`src/rtl/countdown_sequencer.sv`:
```
// Frame-synchronous sequencer driving the "3","2","1","GO" prompt enables; registered outputs, one cycle latency.
// Enables only change on the edge after a frame tick. Start is ignored while busy, and abort returns to idle.
module countdown_sequencer #(
  parameter int unsigned FRAMES_PER_STEP = 60,
  parameter int unsigned FRAME_LINE      = 480,
  parameter int unsigned CNT_W           = 8
) (
  input  logic       clk,
  input  logic       rst,
  input  logic       start,
  input  logic       abort,
  input  logic [9:0] vCount,
  output logic       en_3,
  output logic       en_2,
  output logic       en_1,
  output logic       en_go,
  output logic       busy,
  output logic       done
);

  typedef enum logic [2:0] {
    IDLE = 3'd0,
    ARM  = 3'd1,
    S3   = 3'd2,
    S2   = 3'd3,
    S1   = 3'd4,
    SGO  = 3'd5
  } state_t;

  localparam logic [CNT_W-1:0] LAST_CNT = CNT_W'(FRAMES_PER_STEP - 1);
  localparam logic [9:0]       LINE     = 10'(FRAME_LINE);

  state_t           state_q, state_d;
  logic [CNT_W-1:0] cnt_q, cnt_d;
  logic             fl_q, fl_d;
  logic             en_3_q, en_3_d;
  logic             en_2_q, en_2_d;
  logic             en_1_q, en_1_d;
  logic             en_go_q, en_go_d;
  logic             busy_q, busy_d;
  logic             done_q, done_d;

  logic   at_line;
  logic   tick;
  logic   show;
  logic   step_last;
  state_t show_next;

  always_comb begin
    at_line   = (vCount == LINE);
    fl_d      = at_line;
    // First cycle of the blanking line only, whatever the pixel-enable rate.
    tick      = at_line && !fl_q;
    step_last = (cnt_q == LAST_CNT);
    show      = 1'b0;
    show_next = IDLE;

    state_d   = state_q;
    cnt_d     = cnt_q;

    unique case (state_q)
      IDLE: begin
        if (start && !abort) begin
          state_d = ARM;
        end
      end
      ARM: begin
        if (abort) begin
          state_d = IDLE;
        end else if (tick) begin
          state_d = S3;
          cnt_d   = '0;
        end
      end
      S3: begin
        show      = 1'b1;
        show_next = S2;
      end
      S2: begin
        show      = 1'b1;
        show_next = S1;
      end
      S1: begin
        show      = 1'b1;
        show_next = SGO;
      end
      SGO: begin
        show      = 1'b1;
        show_next = IDLE;
      end
      default: begin
        state_d = IDLE;
      end
    endcase

    if (show) begin
      if (abort) begin
        state_d = IDLE;
      end else if (tick) begin
        if (step_last) begin
          cnt_d   = '0;
          state_d = show_next;
        end else begin
          cnt_d = cnt_q + CNT_W'(1);
        end
      end
    end

    if (state_d == IDLE) begin
      cnt_d = '0;
    end

    // Outputs are decoded from the next state so they register on the same edge as the transition.
    en_3_d  = (state_d == S3);
    en_2_d  = (state_d == S2);
    en_1_d  = (state_d == S1);
    en_go_d = (state_d == SGO);
    busy_d  = (state_d != IDLE);
    done_d  = (state_q == SGO) && (state_d == IDLE) && !abort;
  end

  always_ff @(posedge clk) begin
    if (rst) begin
      state_q <= IDLE;
      cnt_q   <= '0;
      fl_q    <= 1'b1;
      en_3_q  <= 1'b0;
      en_2_q  <= 1'b0;
      en_1_q  <= 1'b0;
      en_go_q <= 1'b0;
      busy_q  <= 1'b0;
      done_q  <= 1'b0;
    end else begin
      state_q <= state_d;
      cnt_q   <= cnt_d;
      fl_q    <= fl_d;
      en_3_q  <= en_3_d;
      en_2_q  <= en_2_d;
      en_1_q  <= en_1_d;
      en_go_q <= en_go_d;
      busy_q  <= busy_d;
      done_q  <= done_d;
    end
  end

  assign en_3  = en_3_q;
  assign en_2  = en_2_q;
  assign en_1  = en_1_q;
  assign en_go = en_go_q;
  assign busy  = busy_q;
  assign done  = done_q;

endmodule

```
`config.mk`:
```
export PLATFORM = ihp-sg13g2
export DESIGN_NAME = countdown_sequencer
export DESIGN_NICKNAME = d
export VERILOG_FILES = /design/src/rtl/countdown_sequencer.sv
export SDC_FILE = /design/constraint.sdc
export NUM_CORES = 1
export LEC_CHECK = 0
export BUFFER_PORTS_ARGS = -buffer_cell sg13g2_buf_2
export CORE_AREA = 22 22 85 88
export DETAILED_ROUTE_END_ITERATION = 12
export DIE_AREA = 0 0 107 110
export GPL_TIMING_DRIVEN = 1
export MAX_ROUTING_LAYER = Metal4
export PLACE_DENSITY = 0.8
export SYNTH_ARGS = -nofsm -noshare
export SYNTH_HDL_FRONTEND = slang
export SYNTH_SLANG_ARGS = --single-unit
```
`constraint.sdc`:
```
create_clock -name clk -period 1.9 [get_ports clk]
set_input_delay 0 -clock clk [delete_from_list [all_inputs] [get_ports clk]]
set_output_delay 0 -clock clk [all_outputs]
set_load 0.1 [all_outputs]
```
==> results.yml, run 1 <==
status:
  run_status: "completed"
yosys:
  ys.flop_type: "dfrbpq_1"
  synth-seq-cells: 18
  syn_inst: 121
  ys_warn_count: 1
  avgSynthCellArea_um2: 16.4
  synthDistinctLibCells: 31
  synth.cell_area_mm2: 0.00199
  synth.yosys.seq_area_share_pct: 44.3
floorplanning:
  core-area_mm2: 0.00404
  die_h_um: 110
  dieArea_mm2: 0.0118
  tap_cells: 0
  num_io_pins: 20
  start_util_pct: 49.3
  fp-row-count: 17
  die_w_um: 107
power:
  p_clk_share_pct: 20.1
  vdd_drop_max_v: 0.00156
  internal_power_mw: 0.582
  leakagePower_nw: 115
  switching_power_mw: 0.110
  powerDensity_mw_per_mm2: 295
  seqPwrFrac_pct: 74.1
  combPwrFrac_pct: 5.8
  swShare_pct: 15.9
global_routing:
  grt-ovfl-total: 0
  antenna_found_initial: 0
  grt_pass1_wl_um: 5940
  grt_max_degree: 9
  track_usage_pct: 6.71
  grt_pass1_vias: 993
min_path:
  min-delay-path-class: "in2reg"
clocking:
  htree_levels: 2
  cts_tree: "built"
  cts_buffers: 5
  path_clk_slew_ns: 0.06
  clk_path_buf_depth: 2
  clockRootBuffer: "buf_2"
  cts_setup_buffers: 0
  clk_latency_ns: 0.20
  clock-sinks: 18
route:
  drt-metal2-wl_um: 2190
  highest_layer: "Metal4"
  wl_um: 3710
  first_pass_iters: 4
  via_count: 981
  drc_errors: 0
  wl_metal4_um: 187
  drt-initial-drc-count: 118
  dr_wl_metal3_um: 1330
  ant_nets: 0
  wl_per_cell_um: 22.4
  routed_via_density: 5.91
finish:
  final_cell_mix: "buf_2, dfrbpq_1, tiehi, nor2_1, a221oi_1"
  final_common_cell: "buf_2"
  drive_above_1_share_pct: 19.9
  area_growth_pct: 18.0
  final_area_mm2: 0.00235
  layout.nets: 180
  antenna_cells: 0
  fin_cells: 166
timing:
  setup_viol: 0
  min_period_ns: 1.48
  setup_tns_ns: 0
  fanout_violations: 0
  worst_pin_slew_ns: 0.277
  slew_viol_final: 0
  rsz0062_at_grt: "false"
  fmax_mhz: 674
  relSlewSlack_pct: 89.0
  whs_ns: 0.0792
  hold_viol_final: 0
  finClkSkew_ns: 0.00621
  min_period_over_period_pct: 78.1
setup_path:
  start_kind: "flop"
  critPathRequiredTime_ns: 1.97
  max_stage_delay_ns: 0.31
  endpoint_kind: "flop"
  crit_arrival_ns: 1.55
  slowest_stage: "nand4_1"
  crit_path_cell_trace: "nand2b_2 -> nor4_2 -> nand4_1 -> a22oi_1 -> buf_1 -> a221oi_1"
  worstSetupPathType: "reg2reg"
  critPathMaxFanout: 8
placed_design:
  dpl.hpwl_um: 3080
  io_buffer_count: 19
  gp_congestion: 0.553
  place_area_mm2: 0.00228
  dp_cells: 158
job:
  drv_cap: 0
[path summary, 6_finish.rpt]
kind | slack (ns) | start | cells after the start | end
setup / recovery | 0.42 | cnt_q[6]$_SDFF_PP0_ | 6 | cnt_q[1]$_SDFF_PP0_
hold / removal | 0.08 | vCount[1] | 4 | fl_q$_SDFF_PP1_
hold reg to reg | 0.35 | cnt_q[6]$_SDFF_PP0_ | 2 | cnt_q[6]$_SDFF_PP0_
setup reg to reg | 0.42 | cnt_q[6]$_SDFF_PP0_ | 6 | cnt_q[1]$_SDFF_PP0_
[kinds of logic (layout without fill, tap and decap cells)]
kind of cell | after synthesis | after routing | share of synthesized area [%]
AOI/OAI and AO/OA | 19 | 19 | 11.5
xor gates and xnor gates | 1 | 1 | 0.729
buffers and inverters | 11 | 39 | 4.28
DFF | 18 | 18 | 44.3
muxes | 1 | 1 | 1.00
other | 1 | 18 | 0.365
and+or+nand+nor | 70 | 70 | 37.8
[flip-flops by register name (all words and copies together), names as in the netlist]
signal / cells
cnt_q: 8
state_q: 3
busy: 1
done: 1
en_1: 1
en_2: 1
en_3: 1
en_go: 1
fl_q: 1
[worst max-delay path: cells and delay by family, from the launching register on]
kind | cells | cell delay, ns
AO/OA/AOI/OAI | 2 | 0.30
AND/OR/NAND/NOR | 3 | 0.65
flip-flops | 1 | 0.21
buffers and inverters | 1 | 0.20
[timing repair]
action,4_1_cts,5_1_grt
endpoints found under the hold margin,2,0
gates resized for setup,0,0
hold buffers,1,0
[synth_stat cells, types with 2 or more instances]
cell      count  area (um^2)
inv_1         6         32.7
dfrbpq_1     18          882
or4_1         2         29.0
nor4_2        5          109
a221oi_1      9          131
and2_1        6         54.4
and4_1        3         43.5
and3_1        4         50.8
nand3b_1      5         63.5
nor4_1        2         21.8
or2_1         2         18.1
nor3_1        6         54.4
nand2_1       5         36.3
buf_1         2         14.5
nand4_1       4         43.5
nand3_1       5         45.4
o21ai_1       4         36.3
nand2b_1      5         45.4
nor2_1       12         87.1
buf_4         2         29.0
a21oi_1       3         27.2
a22oi_1       2         21.7
[per-stage QoR]
| step | util, % | setup WS, ns | total power [mW] |
|---|---|---|---|
| after CTS | 58.2 | 0.425 | 0.695 |
| after floorplan | - | 0.749 | 0.543 |
| after global placement | 56.4 | 0.476 | 0.559 |
| after detailed placement | 56.4 | 0.443 | 0.560 |
| final | 58.2 | 0.416 | 0.692 |
| after global routing | 58.2 | 0.286 | 0.715 |
[cell type report]
class,instances,area (um^2)
fill,222,1690
multi-input combinational,91,1020
sequential,18,882
timing repair buffer,26,232
tie,18,131
clock buffer,5,45.4
inverter,6,32.7
clock inverter,2,10.9
[power groups by stage]
stage,Clock (mW),Combinational [mW],Sequential (mW)
after floorplan,0,0.0189,0.524
after global placement,0,0.0375,0.521
after detailed placement,0,0.0381,0.521
after CTS,0.142,0.0394,0.513
after global routing,0.158,0.0449,0.512
final,0.139,0.0401,0.513
[per-layer routing]
| layer | vias to the layer above | GRT usage (%) |
|---|---|---|
| Metal1 | 538 | - |
| Metal2 | 413 | 13.4 |
| Metal3 | 30 | 6.40 |
| Metal4 | 0 | 0.368 |
| Metal5 | - | - |
(Power assumes the default switching activity.)
==> run 2: changes to the inputs <==
CORE_AREA = unset   (was 22 22 85 88)
CORE_MARGIN = 22   (was unset)
CORE_UTILIZATION = 50   (was unset)
DIE_AREA = unset   (was 0 0 107 110)
PLACE_DENSITY = 0.82   (was 0.8)
clock period = 1.2 ns   (was 1.9 ns; I/O delays follow)
==> run 2 against run 1 <==
The run now ends with negative setup slack unresolved; flip-flop and latch count did not move; register-to-register slack got worse by 0.45 ns; global-route usage rose by 1.5 points; clock-buffer cell count did not move; critical path type unchanged.
==> results.yml, run 2 (synthesis results as in run 1) <==
floorplanning:
  core-area_mm2: 0.00380
  num_io_pins: 20
  tap_cells: 0
  dieArea_mm2: 0.0115
  fp-row-count: 16
  start_util_pct: 52.3
  die_h_um: 107
  die_w_um: 107
timing:
  rsz0062_at_grt: "true"
  finClkSkew_ns: 0.0206
  slew_viol_final: 0
  min_period_over_period_pct: 103
  whs_ns: 0.123
  relSlewSlack_pct: 90.6
  fmax_mhz: 812
  hold_viol_final: 0
  setup_viol: 11
  setup_slack_ns: -0.0312
  fanout_violations: 0
  worst_pin_slew_ns: 0.235
  min_period_ns: 1.23
placed_design:
  io_buffer_count: 19
  gp_congestion: 0.553
  dpl.hpwl_um: 3220
global_routing:
  antenna_found_initial: 0
  grt_max_degree: 9
  track_usage_pct: 8.19
  grt-ovfl-total: 0
  grt_pass1_wl_um: 7020
  grt_pass1_vias: 1119
power:
  leakagePower_nw: 84.0
  combPwrFrac_pct: 6.6
  swShare_pct: 17.1
  seqPwrFrac_pct: 72.7
  p_total_mw: 1.12
  switching_power_mw: 0.191
  powerDensity_mw_per_mm2: 424
  p_clk_share_pct: 20.7
  internal_power_mw: 0.927
  vdd_drop_max_v: 0.00300
clocking:
  path_clk_slew_ns: 0.08
  clk_path_buf_depth: 2
  clockRootBuffer: "buf_2"
  clock-sinks: 18
  htree_levels: 2
  cts_tree: "built"
  cts_buffers: 5
  clk_latency_ns: 0.21
finish:
  area_growth_pct: 32.5
  final_common_cell: "buf_2"
  antenna_cells: 0
  largest_reg_flops: 8
  fillers: 193
  drive_above_1_share_pct: 28.9
  layout.nets: 208
  final_cell_mix: "buf_2, buf_1, tiehi, dfrbpq_1, nor2_1"
  multi_input_area_mm2: 0.00107
  top_register: "cnt_q"
  final-seq-area_um2: 893
  reg.largest.list: "cnt_q: 8 flops, state_q: 3 flops"
route:
  first_pass_iters: 4
  drt-initial-drc-count: 122
  routed_via_density: 5.94
  wl_um: 4510
  ant_nets: 0
  drc_errors: 0
  wl_per_cell_um: 23.2
  via_count: 1153
min_path:
  min-delay-path-class: "in2reg"
setup_path:
  start_kind: "flop"
  max_stage_delay_ns: 0.20
  worstSetupPathType: "reg2reg"
  critPathRequiredTime_ns: 1.26
  crit_arrival_ns: 1.30
  crit_path_cell_trace: "nor2b_2 -> and3_2 -> nand4_1 -> buf_1 -> a22oi_1 -> buf_4 -> a221oi_1"
  critPathMaxFanout: 8
  slowest_stage: "dfrbpq_1"
  endpoint_kind: "flop"
status:
  run_status: "complete, but fails checks"
  violations: "negative setup slack"
job:
  drv_cap: 0
[run 2: cell count changes in the layout (fill, tap and decap cells not counted), sizes merged]
cell | previous run | this run
buf | 30 | 58
[run 2: path summary, 6_finish.rpt]
kind / from / to / slack [ns] / cells past startpoint
max: state_q[0]$_SDFF_PP0_ / cnt_q[7]$_SDFF_PP0_ / -0.03 / 7
min: vCount[1] / fl_q$_SDFF_PP1_ / 0.12 / 5
max reg2reg: state_q[0]$_SDFF_PP0_ / cnt_q[7]$_SDFF_PP0_ / -0.03 / 7
min reg2reg: cnt_q[1]$_SDFF_PP0_ / cnt_q[1]$_SDFF_PP0_ / 0.35 / 2
[run 2: repair_timing]
action | 4_1_cts | 5_1_grt
hold buffers | 1 | 0
setup buffers | 8 | 7
pin swaps | 7 | 16
endpoints found under the hold margin | 3 | 0
resized for setup | 7 | 16
endpoints found under the setup margin | 13 | 17
[run 2: layout make-up]
cell class	count	area share, %
flip-flops and latches	18	33.9
clock inverters	2	0.413
tie cells	18	4.96
inverters	6	1.24
clock buffers	5	1.72
multi-input cells	91	40.4
repair buffers	54	17.4
[run 2: routing by layer]
metal	global-route usage [%]	vias to the layer above	wire, um
Metal4	0.839	0	375
Metal5	-	-	0
Metal2	16.7	508	2580
Metal1	-	591	-
Metal3	7.38	54	1560
[run 2: worst max-delay path, delay by kind of cell, from the launching register on]
kind	cells	cell delay, ns
buffers and inverters	2	0.26
DFF	1	0.20
and+or+nand+nor	3	0.43
AOI/OAI and AO/OA	2	0.19
[run 2: power groups by stage]
stage	sequential, mW	clock [mW]	combinational (mW)
after floorplan	0.830	0	0.0299
after global placement	0.825	0	0.0615
after detailed placement	0.825	0	0.0630
after CTS	0.811	0.239	0.0674
after global routing	0.810	0.263	0.0807
final	0.813	0.231	0.0734
[run 2: metrics by stage]
step | TNS [ns] | utilization (%) | std cells | area [um^2] | setup slack (ns)
floorplan | 0 | - | 138 | 2110 | 0.0491
global placement | 0 | 62.5 | 171 | 2380 | 0.0211
detailed placement | -0.0317 | 62.5 | 171 | 2380 | -0.0260
CTS | -0.0273 | 66.4 | 187 | 2520 | -0.0181
global route | -0.956 | 69.3 | 194 | 2640 | -0.0912
finish | -0.171 | 69.3 | 194 | 2640 | -0.0312
==> run 3: changes to the inputs <==
RECOVER_POWER = 50   (was unset)
==> run 3 against run 2 <==
The run still ends with negative setup slack unresolved; sequential power barely moved; total power about the same; worst setup slack is essentially flat; combinational power hardly changed; critical path type unchanged.
==> results.yml, run 3 (synthesis results as in run 1) <==
global_routing:
  grt_pass1_wl_um: 7020
  track_usage_pct: 8.19
  antenna_found_initial: 0
  grt_max_degree: 9
  grt-ovfl-total: 0
  grt_pass1_vias: 1119
job:
  drv_cap: 0
placed_design:
  dpl.hpwl_um: 3220
  place_area_mm2: 0.00238
  pre_cts_slack_ns: -0.0260
  io_buffer_count: 19
  gp_congestion: 0.553
route:
  via_count: 1151
  drt-initial-drc-count: 122
  wl_um: 4510
  wl_per_cell_um: 23.2
  ant_nets: 0
  routed_via_density: 5.93
  drc_errors: 0
  first_pass_iters: 4
finish:
  final-seq-area_um2: 893
  multi_input_area_mm2: 0.00107
  reg.largest.list: "cnt_q: 8 flops, state_q: 3 flops"
  largest_reg_flops: 8
  antenna_cells: 0
  final_area_mm2: 0.00263
  final_common_cell: "buf_1"
  top_register: "cnt_q"
  fillers: 196
  final_cell_mix: "buf_1, buf_2, tiehi, dfrbpq_1, nor2_1"
  area_growth_pct: 32.2
  drive_above_1_share_pct: 27.3
  layout.nets: 208
timing:
  fmax_mhz: 812
  relSlewSlack_pct: 82.9
  worst_pin_slew_ns: 0.430
  setup_viol: 11
  min_period_ns: 1.23
  finClkSkew_ns: 0.0206
  setup_slack_ns: -0.0312
  hold_viol_final: 0
  slew_viol_final: 0
  min_period_over_period_pct: 103
  rsz0062_at_grt: "true"
  fanout_violations: 0
clocking:
  cts_buffers: 5
  clock-sinks: 18
  clk_path_buf_depth: 2
  clk_latency_ns: 0.21
  htree_levels: 2
  clockRootBuffer: "buf_2"
  path_clk_slew_ns: 0.08
  cts_tree: "built"
setup_path:
  worstSetupPathType: "reg2reg"
  critPathMaxFanout: 8
  endpoint_kind: "flop"
  crit_arrival_ns: 1.30
  critPathRequiredTime_ns: 1.26
  start_kind: "flop"
power:
  internal_power_mw: 0.927
  p_clk_share_pct: 20.7
  switching_power_mw: 0.191
  swShare_pct: 17.1
  powerDensity_mw_per_mm2: 425
  vdd_drop_max_v: 0.00300
  leakagePower_nw: 83.7
  combPwrFrac_pct: 6.6
  seqPwrFrac_pct: 72.7
min_path:
  min-delay-path-class: "in2reg"
floorplanning:
  die_h_um: 107
  die_w_um: 107
  dieArea_mm2: 0.0115
  core-area_mm2: 0.00380
  start_util_pct: 52.3
  tap_cells: 0
  num_io_pins: 20
  fp-row-count: 16
status:
  violations: "negative setup slack"
  run_status: "complete, but fails checks"
run 3: changes by cell type in the layout (fill, tap and decap cells not counted):
cell / change
buf_1: +3
buf_2: -3
run 3: repair_timing:
item,CTS,global route
endpoints found under the hold margin,3,0
resized for setup,7,16
gates cloned,0,0
pin swaps,7,16
hold buffers,1,0
setup buffers,8,7
endpoints found under the setup margin,13,17
run 3: metrics by stage:
step | instances | hold WS [ns] | setup TNS, ns | power (mW) | utilization (%)
global placement | 171 | 0.187 | 0 | 0.887 | 62.5
global route | 194 | 0.133 | -0.956 | 1.15 | 69.2
detailed placement | 171 | 0.179 | -0.0317 | 0.888 | 62.5
floorplan | 138 | 0.0587 | 0 | 0.860 | -
finish | 194 | 0.123 | -0.171 | 1.12 | 69.2
CTS | 187 | 0.118 | -0.0273 | 1.12 | 66.4
run 3: path summary, 6_finish.rpt:
check                              to  cells after the start                   from  slack [ns]
setup / recovery  cnt_q[7]$_SDFF_PP0_                      7  state_q[0]$_SDFF_PP0_       -0.03
setup reg to reg  cnt_q[7]$_SDFF_PP0_                      7  state_q[0]$_SDFF_PP0_       -0.03
hold reg to reg   cnt_q[1]$_SDFF_PP0_                      2    cnt_q[1]$_SDFF_PP0_        0.35
hold / removal        fl_q$_SDFF_PP1_                      5              vCount[1]        0.12
run 3: critical path: stages (launching register included):
cell	delay, ns
dfrbpq_1	0.20
nor2b_2	0.11
and3_2	0.18
nand4_1	0.14
buf_1	0.11
a22oi_1	0.11
buf_4	0.15
a221oi_1	0.08
run 3: area by class of cell:
class | instances | share of cell area [%]
Clock buffer | 5 | 1.72
Clock inverter | 2 | 0.414
Inverter | 6 | 1.24
Multi-Input combinational cell | 91 | 40.5
Sequential cell | 18 | 33.9
Tie cell | 18 | 4.97
Timing Repair Buffer | 54 | 17.2
run 3: power groups by stage:
stage               registers [mW]  clock network [mW]  logic (mW)
global route                 0.810               0.263      0.0807
finish                       0.813               0.231      0.0734
detailed placement           0.825                   0      0.0630
CTS                          0.811               0.239      0.0674
global placement             0.825                   0      0.0615
floorplan                    0.830                   0      0.0299
run 3: routing by layer:
| layer | vias to the layer above | global-route usage, % | share of wire [%] | wire length [um] |
|---|---|---|---|---|
| Metal5 | - | - | 0 | 0 |
| Metal4 | 0 | 0.839 | 8.3 | 375 |
| Metal3 | 54 | 7.38 | 35 | 1560 |
| Metal2 | 506 | 16.7 | 57 | 2570 |
| Metal1 | 591 | - | - | - |
